`config.mk`:
```
export PLATFORM = ihp-sg13g2
export DESIGN_NAME = pipe_stage_reg_flat
export DESIGN_NICKNAME = d
export VERILOG_FILES = /design/src/rtl/pipe_pkg.sv /design/src/rtl/pipe_stage_reg_if.sv /design/src/rtl/pipe_skid_buf.sv /design/src/rtl/pipe_stage_reg.sv /design/src/flat_wrapper.sv
export SDC_FILE = /design/constraint.sdc
export NUM_CORES = 1
export LEC_CHECK = 0
export ABC_AREA = 1
export BUFFER_PORTS_ARGS = -buffer_cell sg13g2_buf_2
export CAP_MARGIN = 30
export CELL_PAD_IN_SITES_DETAIL_PLACEMENT = 1
export CELL_PAD_IN_SITES_GLOBAL_PLACEMENT = 1
export CORE_AREA = 18 18 147 278
export DETAILED_ROUTE_END_ITERATION = 12
export DIE_AREA = 0 0 165 296
export GPL_ROUTABILITY_DRIVEN = 0
export GPL_TIMING_DRIVEN = 0
export PLACE_DENSITY_LB_ADDON = 0.1
export SYNTH_ARGS = -nofsm -noshare
export SYNTH_HDL_FRONTEND = slang
export SYNTH_SLANG_ARGS = --single-unit
```
`constraint.sdc`:
```
create_clock -name clk_i -period 3.6 [get_ports clk_i]
set_clock_uncertainty 0.2 [all_clocks]
set_input_delay 0.54 -clock clk_i [delete_from_list [all_inputs] [get_ports clk_i]]
set_output_delay 0.54 -clock clk_i [all_outputs]
set_load 0.05 [all_outputs]
```
`src/rtl/pipe_pkg.sv`:
```
// Shared control-bundle layout for the pipeline stage registers.
// Stages slice WB/MEM/EX fields by name through ctrl_t.
package pipe_pkg;

  localparam int WB_W   = 2;
  localparam int MEM_W  = 2;
  localparam int EX_W   = 4;
  localparam int CTRL_W = WB_W + MEM_W + EX_W;

  localparam int EX_LSB  = 0;
  localparam int MEM_LSB = EX_LSB + EX_W;
  localparam int WB_LSB  = MEM_LSB + MEM_W;

  typedef struct packed {
    logic [WB_W-1:0]  wb;
    logic [MEM_W-1:0] mem;
    logic [EX_W-1:0]  ex;
  } ctrl_t;

endpackage

```
`src/rtl/pipe_stage_reg_if.sv`:
```
// Handshake, flush and profiling signals of one pipeline stage register.
interface pipe_stage_reg_if #(
  parameter int CTRL_W    = pipe_pkg::CTRL_W,
  parameter int DATA_W    = 148,
  parameter int BUB_CNT_W = 16
);
  import pipe_pkg::*;

  logic                 valid_i;
  logic                 ready_o;
  logic [CTRL_W-1:0]    ctrl_i;
  logic [DATA_W-1:0]    data_i;
  logic                 flush_i;
  logic                 valid_o;
  logic                 ready_i;
  logic [CTRL_W-1:0]    ctrl_o;
  logic [DATA_W-1:0]    data_o;
  logic [BUB_CNT_W-1:0] bub_cnt_o;

  modport slave (
    input  valid_i, ctrl_i, data_i, flush_i, ready_i,
    output ready_o, valid_o, ctrl_o, data_o, bub_cnt_o
  );

  modport master (
    output valid_i, ctrl_i, data_i, flush_i, ready_i,
    input  ready_o, valid_o, ctrl_o, data_o, bub_cnt_o
  );

endinterface

```
`src/rtl/pipe_skid_buf.sv`:
```
// One-entry skid holding a beat that arrived while the output register was stalled.
module pipe_skid_buf #(
  parameter int CTRL_W = pipe_pkg::CTRL_W,
  parameter int DATA_W = 148
) (
  input  logic              clk_i,
  input  logic              rst_i,
  input  logic              load,
  input  logic              drain,
  input  logic [CTRL_W-1:0] ld_ctrl,
  input  logic [DATA_W-1:0] ld_data,
  output logic              full,
  output logic [CTRL_W-1:0] ctrl,
  output logic [DATA_W-1:0] data
);
  import pipe_pkg::*;

  always_ff @(posedge clk_i) begin
    if (rst_i) begin
      full <= 1'b0;
      ctrl <= '0;
      data <= '0;
    end else if (drain) begin
      full <= 1'b0;
    end else if (load) begin
      full <= 1'b1;
      ctrl <= ld_ctrl;
      data <= ld_data;
    end
  end

endmodule

```
`src/rtl/pipe_stage_reg.sv`:
```
// Reusable pipeline stage register with valid/ready, flush-to-bubble and bubble counter.
// Define PIPE_STAGE_SKID_EN to add a one-entry skid that registers ready_o.
module pipe_stage_reg #(
  parameter int CTRL_W    = pipe_pkg::CTRL_W,
  parameter int DATA_W    = 148,
  parameter int BUB_CNT_W = 16
) (
  input logic             clk_i,
  input logic             rst_i,
  pipe_stage_reg_if.slave bus
);
  import pipe_pkg::*;

  logic                 valid_q;
  logic [CTRL_W-1:0]    ctrl_q;
  logic [DATA_W-1:0]    data_q;
  logic [BUB_CNT_W-1:0] bub_q;
  logic                 in_xfer;
  logic                 out_xfer;

  assign in_xfer       = bus.valid_i & bus.ready_o;
  assign out_xfer      = valid_q & bus.ready_i;
  assign bus.valid_o   = valid_q;
  assign bus.ctrl_o    = ctrl_q;
  assign bus.data_o    = data_q;
  assign bus.bub_cnt_o = bub_q;

`ifdef PIPE_STAGE_SKID_EN
  logic              skid_full;
  logic [CTRL_W-1:0] skid_ctrl;
  logic [DATA_W-1:0] skid_data;
  logic              skid_load;
  logic              skid_drain;

  // A new beat goes to the skid only when the output register is occupied and stalled.
  assign bus.ready_o = ~skid_full;
  assign skid_load   = ~bus.flush_i & in_xfer & valid_q & ~bus.ready_i;
  assign skid_drain  = bus.flush_i | (skid_full & out_xfer);

  pipe_skid_buf #(.CTRL_W(CTRL_W), .DATA_W(DATA_W)) u_skid (
    .clk_i   (clk_i),
    .rst_i   (rst_i),
    .load    (skid_load),
    .drain   (skid_drain),
    .ld_ctrl (bus.ctrl_i),
    .ld_data (bus.data_i),
    .full    (skid_full),
    .ctrl    (skid_ctrl),
    .data    (skid_data)
  );

  always_ff @(posedge clk_i) begin
    if (rst_i) begin
      valid_q <= 1'b0;
      ctrl_q  <= '0;
      data_q  <= '0;
    end else if (bus.flush_i) begin
      valid_q <= 1'b0;
      ctrl_q  <= '0;
    end else if (skid_full) begin
      if (out_xfer) begin
        ctrl_q <= skid_ctrl;
        data_q <= skid_data;
      end
    end else if (in_xfer && !skid_load) begin
      valid_q <= 1'b1;
      ctrl_q  <= bus.ctrl_i;
      data_q  <= bus.data_i;
    end else if (out_xfer) begin
      valid_q <= 1'b0;
      ctrl_q  <= '0;
    end
  end
`else
  assign bus.ready_o = bus.ready_i | ~valid_q;

  always_ff @(posedge clk_i) begin
    if (rst_i) begin
      valid_q <= 1'b0;
      ctrl_q  <= '0;
      data_q  <= '0;
    end else if (bus.flush_i) begin
      valid_q <= 1'b0;
      ctrl_q  <= '0;
    end else if (in_xfer) begin
      valid_q <= 1'b1;
      ctrl_q  <= bus.ctrl_i;
      data_q  <= bus.data_i;
    end else if (out_xfer) begin
      valid_q <= 1'b0;
      ctrl_q  <= '0;
    end
  end
`endif

  // Counts downstream-ready cycles with nothing to offer; sticks at all-ones.
  always_ff @(posedge clk_i) begin
    if (rst_i) begin
      bub_q <= '0;
    end else if (bus.ready_i && !valid_q && (bub_q != {BUB_CNT_W{1'b1}})) begin
      bub_q <= bub_q + 1'b1;
    end
  end

endmodule
```
`src/flat_wrapper.sv`:
```
// flat-port wrapper written by rule: the top's interface ports become plain ports
module pipe_stage_reg_flat import pipe_pkg::*;
#(
  parameter int CTRL_W    = pipe_pkg::CTRL_W,
  parameter int DATA_W    = 148,
  parameter int BUB_CNT_W = 16
)
  (clk_i, rst_i, bus_valid_i, bus_ctrl_i, bus_data_i, bus_flush_i, bus_ready_i, bus_ready_o, bus_valid_o, bus_ctrl_o, bus_data_o, bus_bub_cnt_o);
  pipe_stage_reg_if #(.CTRL_W(CTRL_W), .DATA_W(DATA_W), .BUB_CNT_W(BUB_CNT_W)) bus_i ();
  input logic clk_i;
  input logic rst_i;
  input wire logic [$bits(bus_i.valid_i)-1:0] bus_valid_i;
  input wire logic [$bits(bus_i.ctrl_i)-1:0] bus_ctrl_i;
  input wire logic [$bits(bus_i.data_i)-1:0] bus_data_i;
  input wire logic [$bits(bus_i.flush_i)-1:0] bus_flush_i;
  input wire logic [$bits(bus_i.ready_i)-1:0] bus_ready_i;
  output wire logic [$bits(bus_i.ready_o)-1:0] bus_ready_o;
  output wire logic [$bits(bus_i.valid_o)-1:0] bus_valid_o;
  output wire logic [$bits(bus_i.ctrl_o)-1:0] bus_ctrl_o;
  output wire logic [$bits(bus_i.data_o)-1:0] bus_data_o;
  output wire logic [$bits(bus_i.bub_cnt_o)-1:0] bus_bub_cnt_o;
  assign bus_i.valid_i = bus_valid_i;
  assign bus_i.ctrl_i = bus_ctrl_i;
  assign bus_i.data_i = bus_data_i;
  assign bus_i.flush_i = bus_flush_i;
  assign bus_i.ready_i = bus_ready_i;
  assign bus_ready_o = bus_i.ready_o;
  assign bus_valid_o = bus_i.valid_o;
  assign bus_ctrl_o = bus_i.ctrl_o;
  assign bus_data_o = bus_i.data_o;
  assign bus_bub_cnt_o = bus_i.bub_cnt_o;
  pipe_stage_reg #(.CTRL_W(CTRL_W), .DATA_W(DATA_W), .BUB_CNT_W(BUB_CNT_W)) u_core (.clk_i(clk_i), .rst_i(rst_i), .bus(bus_i));
endmodule
```
# Yosys cells after proc, flatten, opt, wreduce, memory -nomap -nowiden
# Cells that the tools add are included.
# word_totals
regBits,173
input_bits,161
output_inout_bits,174
elab_cells,21
# classes
addsub,1
n_eq_ne,1
n_mux,4
n_bitwise,5
reduce_logical,6
# ops
cell,count
$add 16x1->16 const B,1
$mux 8,2
$ne 16x16->1 const B,1
$and 1x1->1,2
$logic_and 1x1->1,2
$mux 1,2
$not 1->1,2
$reduce_and 2->1,1
$reduce_bool 2->1,1
$reduce_or 2->1,1
$logic_not 1->1,1
$or 1x1->1,1

# Logic depth before layout (Yosys ltp)
# Gate-level depths: netlist (run 1).
# logic_depth
word_depth,4
ltp_mapped,12

# Least setup slack after synthesis (run 1)
# OpenSTA, ideal clock, no wires.
# synth_timing
path_type,register to register
startpoint,"register u_core.bub_q[0], in the netlist u_core.bus.bub_cnt_o[0]"
endpoint,"register u_core.bub_q[0], in the netlist u_core.bus.bub_cnt_o[0]"
arrival_time_ns,1.514
setup_slack_ns,1.765
stages_incl_launch_ff,13
synth_period_minus_slack_ns,1.835
path_cell_list,dfrbpq_1 nand2_2 nor3_2 nand4_1 nor3_2 nand3_1 nor3_2 nand3_1 buf_4 buf_8 nand3_1 nand2_1 nor2_1
# synth_via
elab_chain_cells,2
word_cells_on_any_way,3
classes_between,1 x add/sub; 1 x eq/ne; 1 x reduce/logical
# synth_rtl
element,line_no,source
from (decl),pipe_stage_reg.sv:17,logic [BUB_CNT_W-1:0] bub_q;
from (signal assigned),pipe_stage_reg.sv:101,bub_q <= bub_q + 1'b1;
"parallel branches: the longest is 2 deep, another holds $add 16x1->16",-,
# Parallel ways; which one is timed is not known.
# A chain may end at the register's enable or synchronous reset.

# Final worst setup path (run 1)
# Same ends and word-level chain as after synthesis.

==> flow_metrics.env, run 1 <==
export IMPL_routed_wl_mm=37.8
export IMPL_p_leak_nw=808
export IMPL_drc=0
export IMPL_die_area_mm2=0.0488
export IMPL_ys_types=23
export IMPL_hold_class="flip-flop to flip-flop"
export IMPL_setup_viol=0
export IMPL_violations="fanout limit"
export IMPL_htreeDepth=5
export IMPL_detail_route_antenna_nets=0
export IMPL_setup_ws_ps=1330
export IMPL_wl_per_cell_um=26.7
export IMPL_n_tap_cell=0
export IMPL_period_needed_ps=2270
export IMPL_wl_metal3_mm=17.8
export IMPL_fp_row_count=68
export IMPL_crit_fanout=8
export IMPL_netlist_area_leader_share=0.632
export IMPL_power_total_mw=5.29
export IMPL_core_area_mm2=0.0331
export IMPL_finalCritPeriodShare=0.630
export IMPL_cts_hold_buffers_added=0
export IMPL_n_antenna_cell=0
export IMPL_multi_input_area_mm2=0.00360
export IMPL_dp_cells=1351
export IMPL_grt_max_degree=17
export IMPL_ys_top_cells_by_area="dfrbpq_1, a21oi_1, o21ai_1"
export IMPL_grt_pass1_vias=7492
export IMPL_ys_seq_area_frac=0.632
export IMPL_synth_seq_cells=173
export IMPL_maxCapViolCount=0
export IMPL_drtPass1Iterations=4
export IMPL_rsz0062_at_grt="false"
export IMPL_yosysWarnings=1
export IMPL_port_buffers=333
export IMPL_ios=335
export IMPL_numCtsBuffers=49
export IMPL_critPathLaunchType="flip-flop"
export IMPL_cts_root_buf="buf_8"
export IMPL_nFillCells=2353
export IMPL_layout_area_seq_mm2=0.00848
export IMPL_metal4_length_um=462
export IMPL_timing_fmax_mhz=441
export IMPL_max_slew_margin=0.868
export IMPL_grt_overflow_total=0
export IMPL_clk_latency_ps=370
export IMPL_tightest_slew_ps=331
export IMPL_dpl_hpwl_mm=31.2
export IMPL_final_max_slew_viol_count=0
export IMPL_clockBufferDepth=3
export IMPL_drv_fanout=1
export IMPL_cts_sinks=173
export IMPL_viasPerCell=4.91
export IMPL_cts_setup_buffers=0
export IMPL_place_ws_ps=1060
export IMPL_grt_pass1_wl_mm=55.7
export IMPL_fp_dieW_um=165
export IMPL_path_clk_slew_ps=30
export IMPL_peakVddDrop_mv=3.31
export IMPL_syn_inst=793
export IMPL_power_density_mw_per_mm2=269
export IMPL_drt_iter0_markers=296
export IMPL_worstPathArrival_ps=2310
export IMPL_vias=6944
export IMPL_crit_path_end_kind="flip-flop"
export IMPL_antenna_found_initial=0
export IMPL_status="complete, but fails checks"
export IMPL_drive_above_1_share=0.277
export IMPL_cp_required_ps=3650
export IMPL_grt_usage=0.103
export IMPL_cts_tree="done"
export IMPL_criticalPathCategory="flip-flop to flip-flop"
export IMPL_ctsResizeCount=0
export IMPL_synth_area_leader_cell="dfrbpq_1"
export IMPL_nets=1563
export IMPL_setup_tns_ps=0
export IMPL_fin_cells=1413
export IMPL_hold_slack_ps=82.5
export IMPL_start_util=0.405
export IMPL_die_h_um=296
export IMPL_area_growth_pct=46.5
export IMPL_avgSynthCellArea_um2=16.9
export IMPL_hold_viol=0
export IMPL_drt_metal2_wl_mm=19.5
export IMPL_syn_area_mm2=0.0134
==> flip-flops by register name, summed over array words and instances, names as in the netlist <==
name / flops
u_core.bus.data_o: 148
u_core.bus.bub_cnt_o: 16
u_core.bus.ctrl_o: 8
u_core.bus.valid_o: 1
==> routing by layer <==
| metal | part of all wire | track usage |
|---|---|---|
| Metal5 | 0.0016 | 0 |
| Metal4 | 0.012 | 0 |
| Metal3 | 0.47 | 0.169 |
| Metal2 | 0.51 | 0.251 |
==> path summary, 6_finish.rpt <==
path	start	cells past startpoint	slack [ps]	to
setup / recovery	u_core.bus.bub_cnt_o[0]$_SDFFE_PP0P_	13	1330	u_core.bus.bub_cnt_o[0]$_SDFFE_PP0P_
hold / removal	u_core.bus.data_o[129]$_SDFFE_PP0P_	2	80	u_core.bus.data_o[129]$_SDFFE_PP0P_
setup reg to reg	u_core.bus.bub_cnt_o[0]$_SDFFE_PP0P_	13	1330	u_core.bus.bub_cnt_o[0]$_SDFFE_PP0P_
hold reg to reg	u_core.bus.data_o[129]$_SDFFE_PP0P_	2	80	u_core.bus.data_o[129]$_SDFFE_PP0P_
==> placed cells by master, fill, tap and decap left out <==
master | netlist | final
nand2_2 | 2 | 2
nor3_1 | 3 | 3
nor2_1 | 22 | 22
nand3_1 | 11 | 11
tiehi | 1 | 173
a21oi_1 | 163 | 163
nand2b_1 | 2 | 2
nor3_2 | 3 | 3
nand4_1 | 1 | 1
nand2_1 | 27 | 27
dfrbpq_1 | 173 | 173
buf_16 | 0 | 16
inv_2 | 1 | 1
inv_1 | 164 | 177
xnor2_1 | 4 | 4
o21ai_1 | 149 | 149
buf_1 | 52 | 105
buf_4 | 1 | 1
a22oi_1 | 8 | 8
buf_2 | 1 | 334
nor2b_1 | 1 | 1
and2_1 | 2 | 2
a21oi_2 | 1 | 1
buf_8 | 1 | 34
==> stage by stage <==
stage | util | instance area [um2]
after CTS | 0.594 | 19600
after floorplan | - | 14700
after global routing | 0.594 | 19600
after global placement | 0.535 | 17700
after detailed placement | 0.546 | 18100
final | 0.594 | 19600
==> cell type report <==
| cell class | instances | share of cell area |
|---|---|---|
| Clock inverter | 13 | 0.00360 |
| Timing Repair Buffer | 386 | 0.173 |
| Inverter | 165 | 0.0458 |
| Sequential cell | 173 | 0.432 |
| Tie cell | 173 | 0.0639 |
| Buffer | 55 | 0.0216 |
| Multi-Input combinational cell | 399 | 0.183 |
| Clock buffer | 49 | 0.0766 |
==> worst max-delay path: stages (launching register included) <==
cell      delay [ps]
dfrbpq_1         240
nand2_2          100
nor3_2           120
nand4_1          200
nor3_2           200
nand3_1          230
nor3_2           160
nand3_1          110
buf_4            120
buf_8             80
buf_1            150
nand3_1           80
nand2_1           70
nor2_1            60
==> synth_stat cells, drive strengths merged <==
| library cell | number |
|---|---|
| xnor2 | 4 |
| o21ai | 149 |
| a21oi | 164 |
| nand3 | 11 |
| inv | 165 |
| nand2 | 29 |
| tiehi | 1 |
| nor3 | 6 |
| nor2b | 1 |
| nand4 | 1 |
| nor2 | 22 |
| and2 | 2 |
| nand2b | 2 |
| buf | 55 |
| a22oi | 8 |
| dfrbpq | 173 |
==> logic make-up after synthesis <==
logic type | after synthesis | share of synthesized area
AO/OA/AOI/OAI | 321 | 0.219
XOR/XNOR | 4 | 0.00433
buffers and inverters | 220 | 0.0988
flip-flops | 173 | 0.632
other | 1 | 0.000541
AND/OR/NAND/NOR | 74 | 0.0455
==> report_power, final <==
part / total, mW / switching, mW / internal (mW)
combinational: 0.547 / 0.385 / 0.161
clock: 1.96 / 0.635 / 1.33
sequential: 2.78 / 0.0362 / 2.74
Power figures use the tool's default switching activity.
==> run 2: changes to the inputs <==
ABC_AREA = 0   (was 1)
CORE_AREA = 18 18 161 305   (was 18 18 147 278)
DIE_AREA = 0 0 179 323   (was 0 0 165 296)
clock period = 1.83 ns   (was 3.6 ns; I/O delays follow)
==> flow_metrics.env, run 2 <==
export IMPL_start_util=0.346
export IMPL_stdcell_area_mm2=0.0234
export IMPL_reg2reg_depth=11
export IMPL_worstPathArrival_ps=1680
export IMPL_internal_power_mw=9.70
export IMPL_die_area_mm2=0.0578
export IMPL_clk_latency_ps=290
export IMPL_peakVddDrop_mv=9.27
export IMPL_tightest_slew_ps=226
export IMPL_rsz0062_at_grt="false"
export IMPL_crit_start="bus_ready_i"
export IMPL_cts_sinks=173
export IMPL_grt_pass1_wl_mm=65.1
export IMPL_power_density_mw_per_mm2=506
export IMPL_path_clk_slew_ps=20
export IMPL_grt_usage=0.103
export IMPL_wl_per_cell_um=28.1
export IMPL_detail_route_antenna_nets=0
export IMPL_viasPerCell=4.99
export IMPL_dpl_hpwl_mm=33.0
export IMPL_vias=7848
export IMPL_clockPowerShare=0.453
export IMPL_crit_fanout=8
export IMPL_max_stage_delay_ps=180
export IMPL_cts_root_buf="buf_16"
export IMPL_hold_viol=0
export IMPL_power_switching_mw=2.17
export IMPL_synth_common_cells="nand2_1, dfrbpq_1, a21oi_1"
export IMPL_synth_seq_cells=173
export IMPL_numCtsBuffers=49
export IMPL_n_tap_cell=0
export IMPL_hold_depth=3
export IMPL_cp_common_cell="buf_2"
export IMPL_n_antenna_cell=0
export IMPL_cp_depth=13
export IMPL_syn_area_mm2=0.0140
export IMPL_drtPass1Iterations=5
export IMPL_ys_top_cells_by_area="dfrbpq_1, nand2_1, a21oi_1"
export IMPL_swShare=0.182
export IMPL_period_needed_ps=1740
export IMPL_critPathLaunchType="input port"
export IMPL_avgSynthCellArea_um2=17.4
export IMPL_final_max_slew_viol_count=0
export IMPL_criticalPathCategory="input port to flip-flop"
export IMPL_ys_seq_area_frac=0.607
export IMPL_wl_metal3_mm=18.9
export IMPL_p_comb_frac=0.094
export IMPL_violations="fanout limit"
export IMPL_utilization=0.580
export IMPL_syn_inst=802
export IMPL_port_buffers=331
export IMPL_nets=1724
export IMPL_hold_class="input port to flip-flop"
export IMPL_placed_area_mm2=0.0186
export IMPL_largest_reg_flops=148
export IMPL_drt_iter0_markers=329
export IMPL_ys_types=30
export IMPL_drc=0
export IMPL_place_ws_ps=-703
export IMPL_cts_tree="done"
export IMPL_ios=335
export IMPL_cp_required_ps=1780
export IMPL_cp_top_family="buffers and inverters"
export IMPL_core_area_mm2=0.0404
export IMPL_die_h_um=323
export IMPL_netlist_area_leader_share=0.607
export IMPL_min_from="rst_i"
export IMPL_metal4_length_um=471
export IMPL_power_total_mw=11.9
export IMPL_crit_path_end_kind="flip-flop"
export IMPL_hold_slack_ps=47.5
export IMPL_drt_metal2_wl_mm=24.8
export IMPL_area_growth_pct=67.9
export IMPL_r2r_start="u_core.bus.valid_o$_SDFFE_PP0P_"
export IMPL_pwr_share_seq=0.453
export IMPL_routed_wl_mm=44.2
export IMPL_fp_row_count=75
export IMPL_max_slew_margin=0.910
export IMPL_antenna_found_initial=0
export IMPL_setup_viol=0
export IMPL_status="complete, but fails checks"
export IMPL_fin_cells=1574
export IMPL_synthFlopType="dfrbpq_1"
export IMPL_setup_ws_ps=94.8
export IMPL_layout_commonest_cell="buf_2"
export IMPL_cp_cell_sequence="buf_8 -> buf_1 -> nor2b_1 -> buf_4 -> buf_2 -> nor3_1 -> buf_2 -> buf_8 -> buf_4 -> buf_2 -> buf_2 -> nand2_1 -> a21oi_1"
export IMPL_layout_cells_most_common_list="buf_2, nand2_1, tiehi"
export IMPL_htreeDepth=5
export IMPL_grt_overflow_total=0
export IMPL_p_leak_nw=1110
export IMPL_drv_fanout=1
export IMPL_maxCapViolCount=0
export IMPL_synth_area_leader_cell="dfrbpq_1"
export IMPL_rrSetupSlack_ps=100
export IMPL_setup_tns_ps=0
export IMPL_nFillCells=2641
export IMPL_grt_max_degree=17
export IMPL_dp_cells=1362
export IMPL_synth_most_common_cell="nand2_1"
export IMPL_fp_dieW_um=179
export IMPL_timing_fmax_mhz=576
export IMPL_highest_layer="Metal5"
export IMPL_yosysWarnings=1
export IMPL_grt_pass1_vias=8590
export IMPL_finalCritPeriodShare=0.948
export IMPL_drive_above_1_share=0.282
export IMPL_critPathBufInv=9
export IMPL_clockBufferDepth=3
export IMPL_critPathSlowestCell="buf_1"
## run 2: changes by cell type in the layout (fill, tap and decap cells not counted), moves of 8 or more
cell | previous run | this run
and2_1 | 2 | 10
buf_1 | 105 | 62
buf_16 | 16 | 50
buf_2 | 334 | 362
buf_8 | 34 | 20
dlygate4sd3_1 | 0 | 149
inv_1 | 177 | 20
nand2_1 | 27 | 302
nor2_1 | 22 | 6
o21ai_1 | 149 | 14
## run 2: final cells by class
| class | count | area [um2] | share of cell area |
|---|---|---|---|
| clock buffers | 49 | 2220 | 0.0948 |
| multi-input cells | 559 | 4620 | 0.197 |
| tie cells | 173 | 1260 | 0.0535 |
| flip-flops and latches | 173 | 8480 | 0.362 |
| inverters | 8 | 45.4 | 0.00193 |
| clock inverters | 13 | 70.8 | 0.00302 |
| repair buffers | 538 | 5930 | 0.253 |
| plain buffers | 61 | 827 | 0.0353 |
## run 2: logic make-up (layout without fill, tap and decap cells)
family,Yosys count,in the layout,share of synthesized area
AO/OA/AOI/OAI,195,195,0.129
buffers and inverters,69,669,0.0624
flip-flops,173,173,0.607
other,1,173,0.000520
AND/OR/NAND/NOR,364,364,0.202
## run 2: worst paths after layout
kind,endpoint
setup / recovery,u_core.bus.data_o[47]$_SDFFE_PP0P_
hold reg to reg,u_core.bus.data_o[52]$_SDFFE_PP0P_
setup reg to reg,u_core.bus.data_o[47]$_SDFFE_PP0P_
hold / removal,u_core.bus.bub_cnt_o[9]$_SDFFE_PP0P_
## run 2: repair_timing
action | 4_1_cts | 5_1_grt
endpoints found under the setup margin | 83 | 67
endpoints found under the hold margin | 149 | 0
resized for setup | 19 | 10
pin swaps | 0 | 0
hold buffers | 149 | 0
setup buffers | 0 | 1
## run 2: power by group through the flow
stage | sequential, mW | clock (mW) | combinational, mW
6_report | 5.37 | 5.38 | 1.12
2_1_floorplan | 5.65 | 0 | 0.275
4_1_cts | 5.37 | 5.45 | 1.10
3_3_place_gp | 5.40 | 0 | 0.848
3_5_place_dp | 5.40 | 0 | 0.894
5_1_grt | 5.38 | 5.61 | 1.20
## run 2: worst min-delay path, cell delays in order
cell and delay, ps:
buf_1 80, or4_1 100, o21ai_1 40
## run 2: metal layers
| metal | GRT usage | vias up |
|---|---|---|
| Metal5 | 0 | - |
| Metal4 | 0.000458 | 2 |
| Metal3 | 0.154 | 84 |
| Metal1 | - | 4151 |
| Metal2 | 0.266 | 3611 |
==> run 3: changes to the inputs <==
RECOVER_POWER = 50   (was unset)
==> flow_metrics.env, run 3 (synthesized netlist as in run 2, its figures left out) <==
export IMPL_status="complete, but fails checks"
export IMPL_violations="fanout limit"
export IMPL_use_metal3=0.154
export IMPL_port_buffers=331
export IMPL_crit_path_end_kind="flip-flop"
export IMPL_grt_usage=0.103
export IMPL_final_max_slew_viol_count=0
export IMPL_power_density_mw_per_mm2=511
export IMPL_critPathLaunchType="input port"
export IMPL_n_tap_cell=0
export IMPL_area_growth_pct=65.7
export IMPL_utilization=0.573
export IMPL_die_area_mm2=0.0578
export IMPL_maxCapViolCount=0
export IMPL_numCtsBuffers=49
export IMPL_metal2_usage=0.266
export IMPL_fp_row_count=75
export IMPL_top_usage_layer="Metal2"
export IMPL_viasPerCell=4.96
export IMPL_core_area_mm2=0.0404
export IMPL_drc=0
export IMPL_critPathBufInv=9
export IMPL_grt_pass1_vias=8590
export IMPL_hold_class="input port to flip-flop"
export IMPL_placed_area_mm2=0.0186
export IMPL_drt_iter0_markers=337
export IMPL_rsz0062_at_grt="false"
export IMPL_period_needed_ps=1740
export IMPL_stdcell_area_mm2=0.0231
export IMPL_hold_viol=0
export IMPL_cp_common_cell="buf_2"
export IMPL_peakVddDrop_mv=7.69
export IMPL_setup_viol=0
export IMPL_max_stage_delay_ps=180
export IMPL_layout_cells_most_common_list="nand2_1, buf_1, buf_2"
export IMPL_p_leak_nw=1110
export IMPL_critPathSlowestCell="buf_1"
export IMPL_wl_per_cell_um=28.0
export IMPL_drv_fanout=1
export IMPL_cp_depth=13
export IMPL_path_clk_slew_ps=20
export IMPL_cts_sinks=173
export IMPL_power_total_mw=11.8
export IMPL_layout_commonest_cell="nand2_1"
export IMPL_timing_fmax_mhz=576
export IMPL_drtPass1Iterations=4
export IMPL_nets=1724
export IMPL_clockBufferDepth=3
export IMPL_cp_top_family="buffers and inverters"
export IMPL_drt_metal2_wl_mm=24.5
export IMPL_grt_overflow_total=0
export IMPL_dp_cells=1362
export IMPL_detail_route_antenna_nets=0
export IMPL_hold_slack_ps=51.7
export IMPL_vias=7802
export IMPL_htreeDepth=5
export IMPL_max_slew_margin=0.888
export IMPL_finalCritPeriodShare=0.948
export IMPL_wl_metal3_mm=18.9
export IMPL_setup_tns_ps=0
export IMPL_clk_latency_ps=290
export IMPL_fp_dieW_um=179
export IMPL_fin_cells=1574
export IMPL_n_antenna_cell=0
export IMPL_metal4_length_um=622
export IMPL_die_h_um=323
export IMPL_cp_required_ps=1780
export IMPL_hold_depth=4
export IMPL_antenna_found_initial=0
export IMPL_criticalPathCategory="input port to flip-flop"
export IMPL_routed_wl_mm=44.0
export IMPL_largest_reg_flops=148
export IMPL_ios=335
export IMPL_start_util=0.346
export IMPL_cp_cell_sequence="buf_8 -> buf_1 -> nor2b_1 -> buf_4 -> buf_2 -> nor3_1 -> buf_2 -> buf_8 -> buf_4 -> buf_2 -> buf_2 -> nand2_1 -> a21oi_1"
export IMPL_setup_ws_ps=94.7
export IMPL_crit_fanout=8
export IMPL_tightest_slew_ps=282
export IMPL_drive_above_1_share=0.178
export IMPL_grt_max_degree=17
export IMPL_cts_tree="done"
export IMPL_dpl_hpwl_mm=33.0
export IMPL_reg2reg_depth=11
export IMPL_worstPathArrival_ps=1680
export IMPL_gr_usage_metal4=0.000458
export IMPL_grt_pass1_wl_mm=65.1
export IMPL_place_ws_ps=-703
export IMPL_cts_root_buf="buf_16"
==> run 3: what timing repair did <==
item	CTS	global route
resized for setup	19	10
hold buffers	149	0
setup endpoints to repair	83	67
endpoints found under the hold margin	149	0
pin swaps	0	0
cloned	0	0
setup buffers	0	1
==> run 3: final cells by class <==
type | count | area, um2
Buffer | 61 | 826
Sequential cell | 173 | 8480
Multi-Input combinational cell | 559 | 4620
Fill cell | 2704 | 17300
Tie cell | 173 | 1260
Clock inverter | 13 | 70.8
Clock buffer | 49 | 2220
Inverter | 8 | 45.4
Timing Repair Buffer | 538 | 5630
==> run 3: worst reg2reg max path, stage by stage, from the launching register on <==
cell and delay [ps]:
dfrbpq_2 210, nor2b_1 80, buf_4 90, buf_2 120, nor3_1 110, buf_2 120, buf_8 80, buf_4 130
buf_2 110, buf_2 130, nand2_1 100, a21oi_1 110
==> run 3: path summary, 6_finish.rpt <==
path	start	to	slack, ps
min reg2reg	u_core.bus.data_o[52]$_SDFFE_PP0P_	u_core.bus.data_o[52]$_SDFFE_PP0P_	90
max	bus_ready_i	u_core.bus.data_o[47]$_SDFFE_PP0P_	90
min	bus_flush_i	u_core.bus.ctrl_o[7]$_SDFFE_PP0P_	50
max reg2reg	u_core.bus.valid_o$_SDFFE_PP0P_	u_core.bus.data_o[47]$_SDFFE_PP0P_	100
==> run 3: layer usage <==
metal / vias to the layer above / share of wire
Metal2: 3572 / 0.56
Metal1: 4148 / -
Metal4: 0 / 0.014
Metal5: - / 0
Metal3: 82 / 0.43
==> run 3: power breakdown <==
part	internal, mW	total, mW	switching, mW
Sequential	5.32	5.37	0.0494
Clock	3.90	5.38	1.48
Combinational	0.449	1.08	0.635
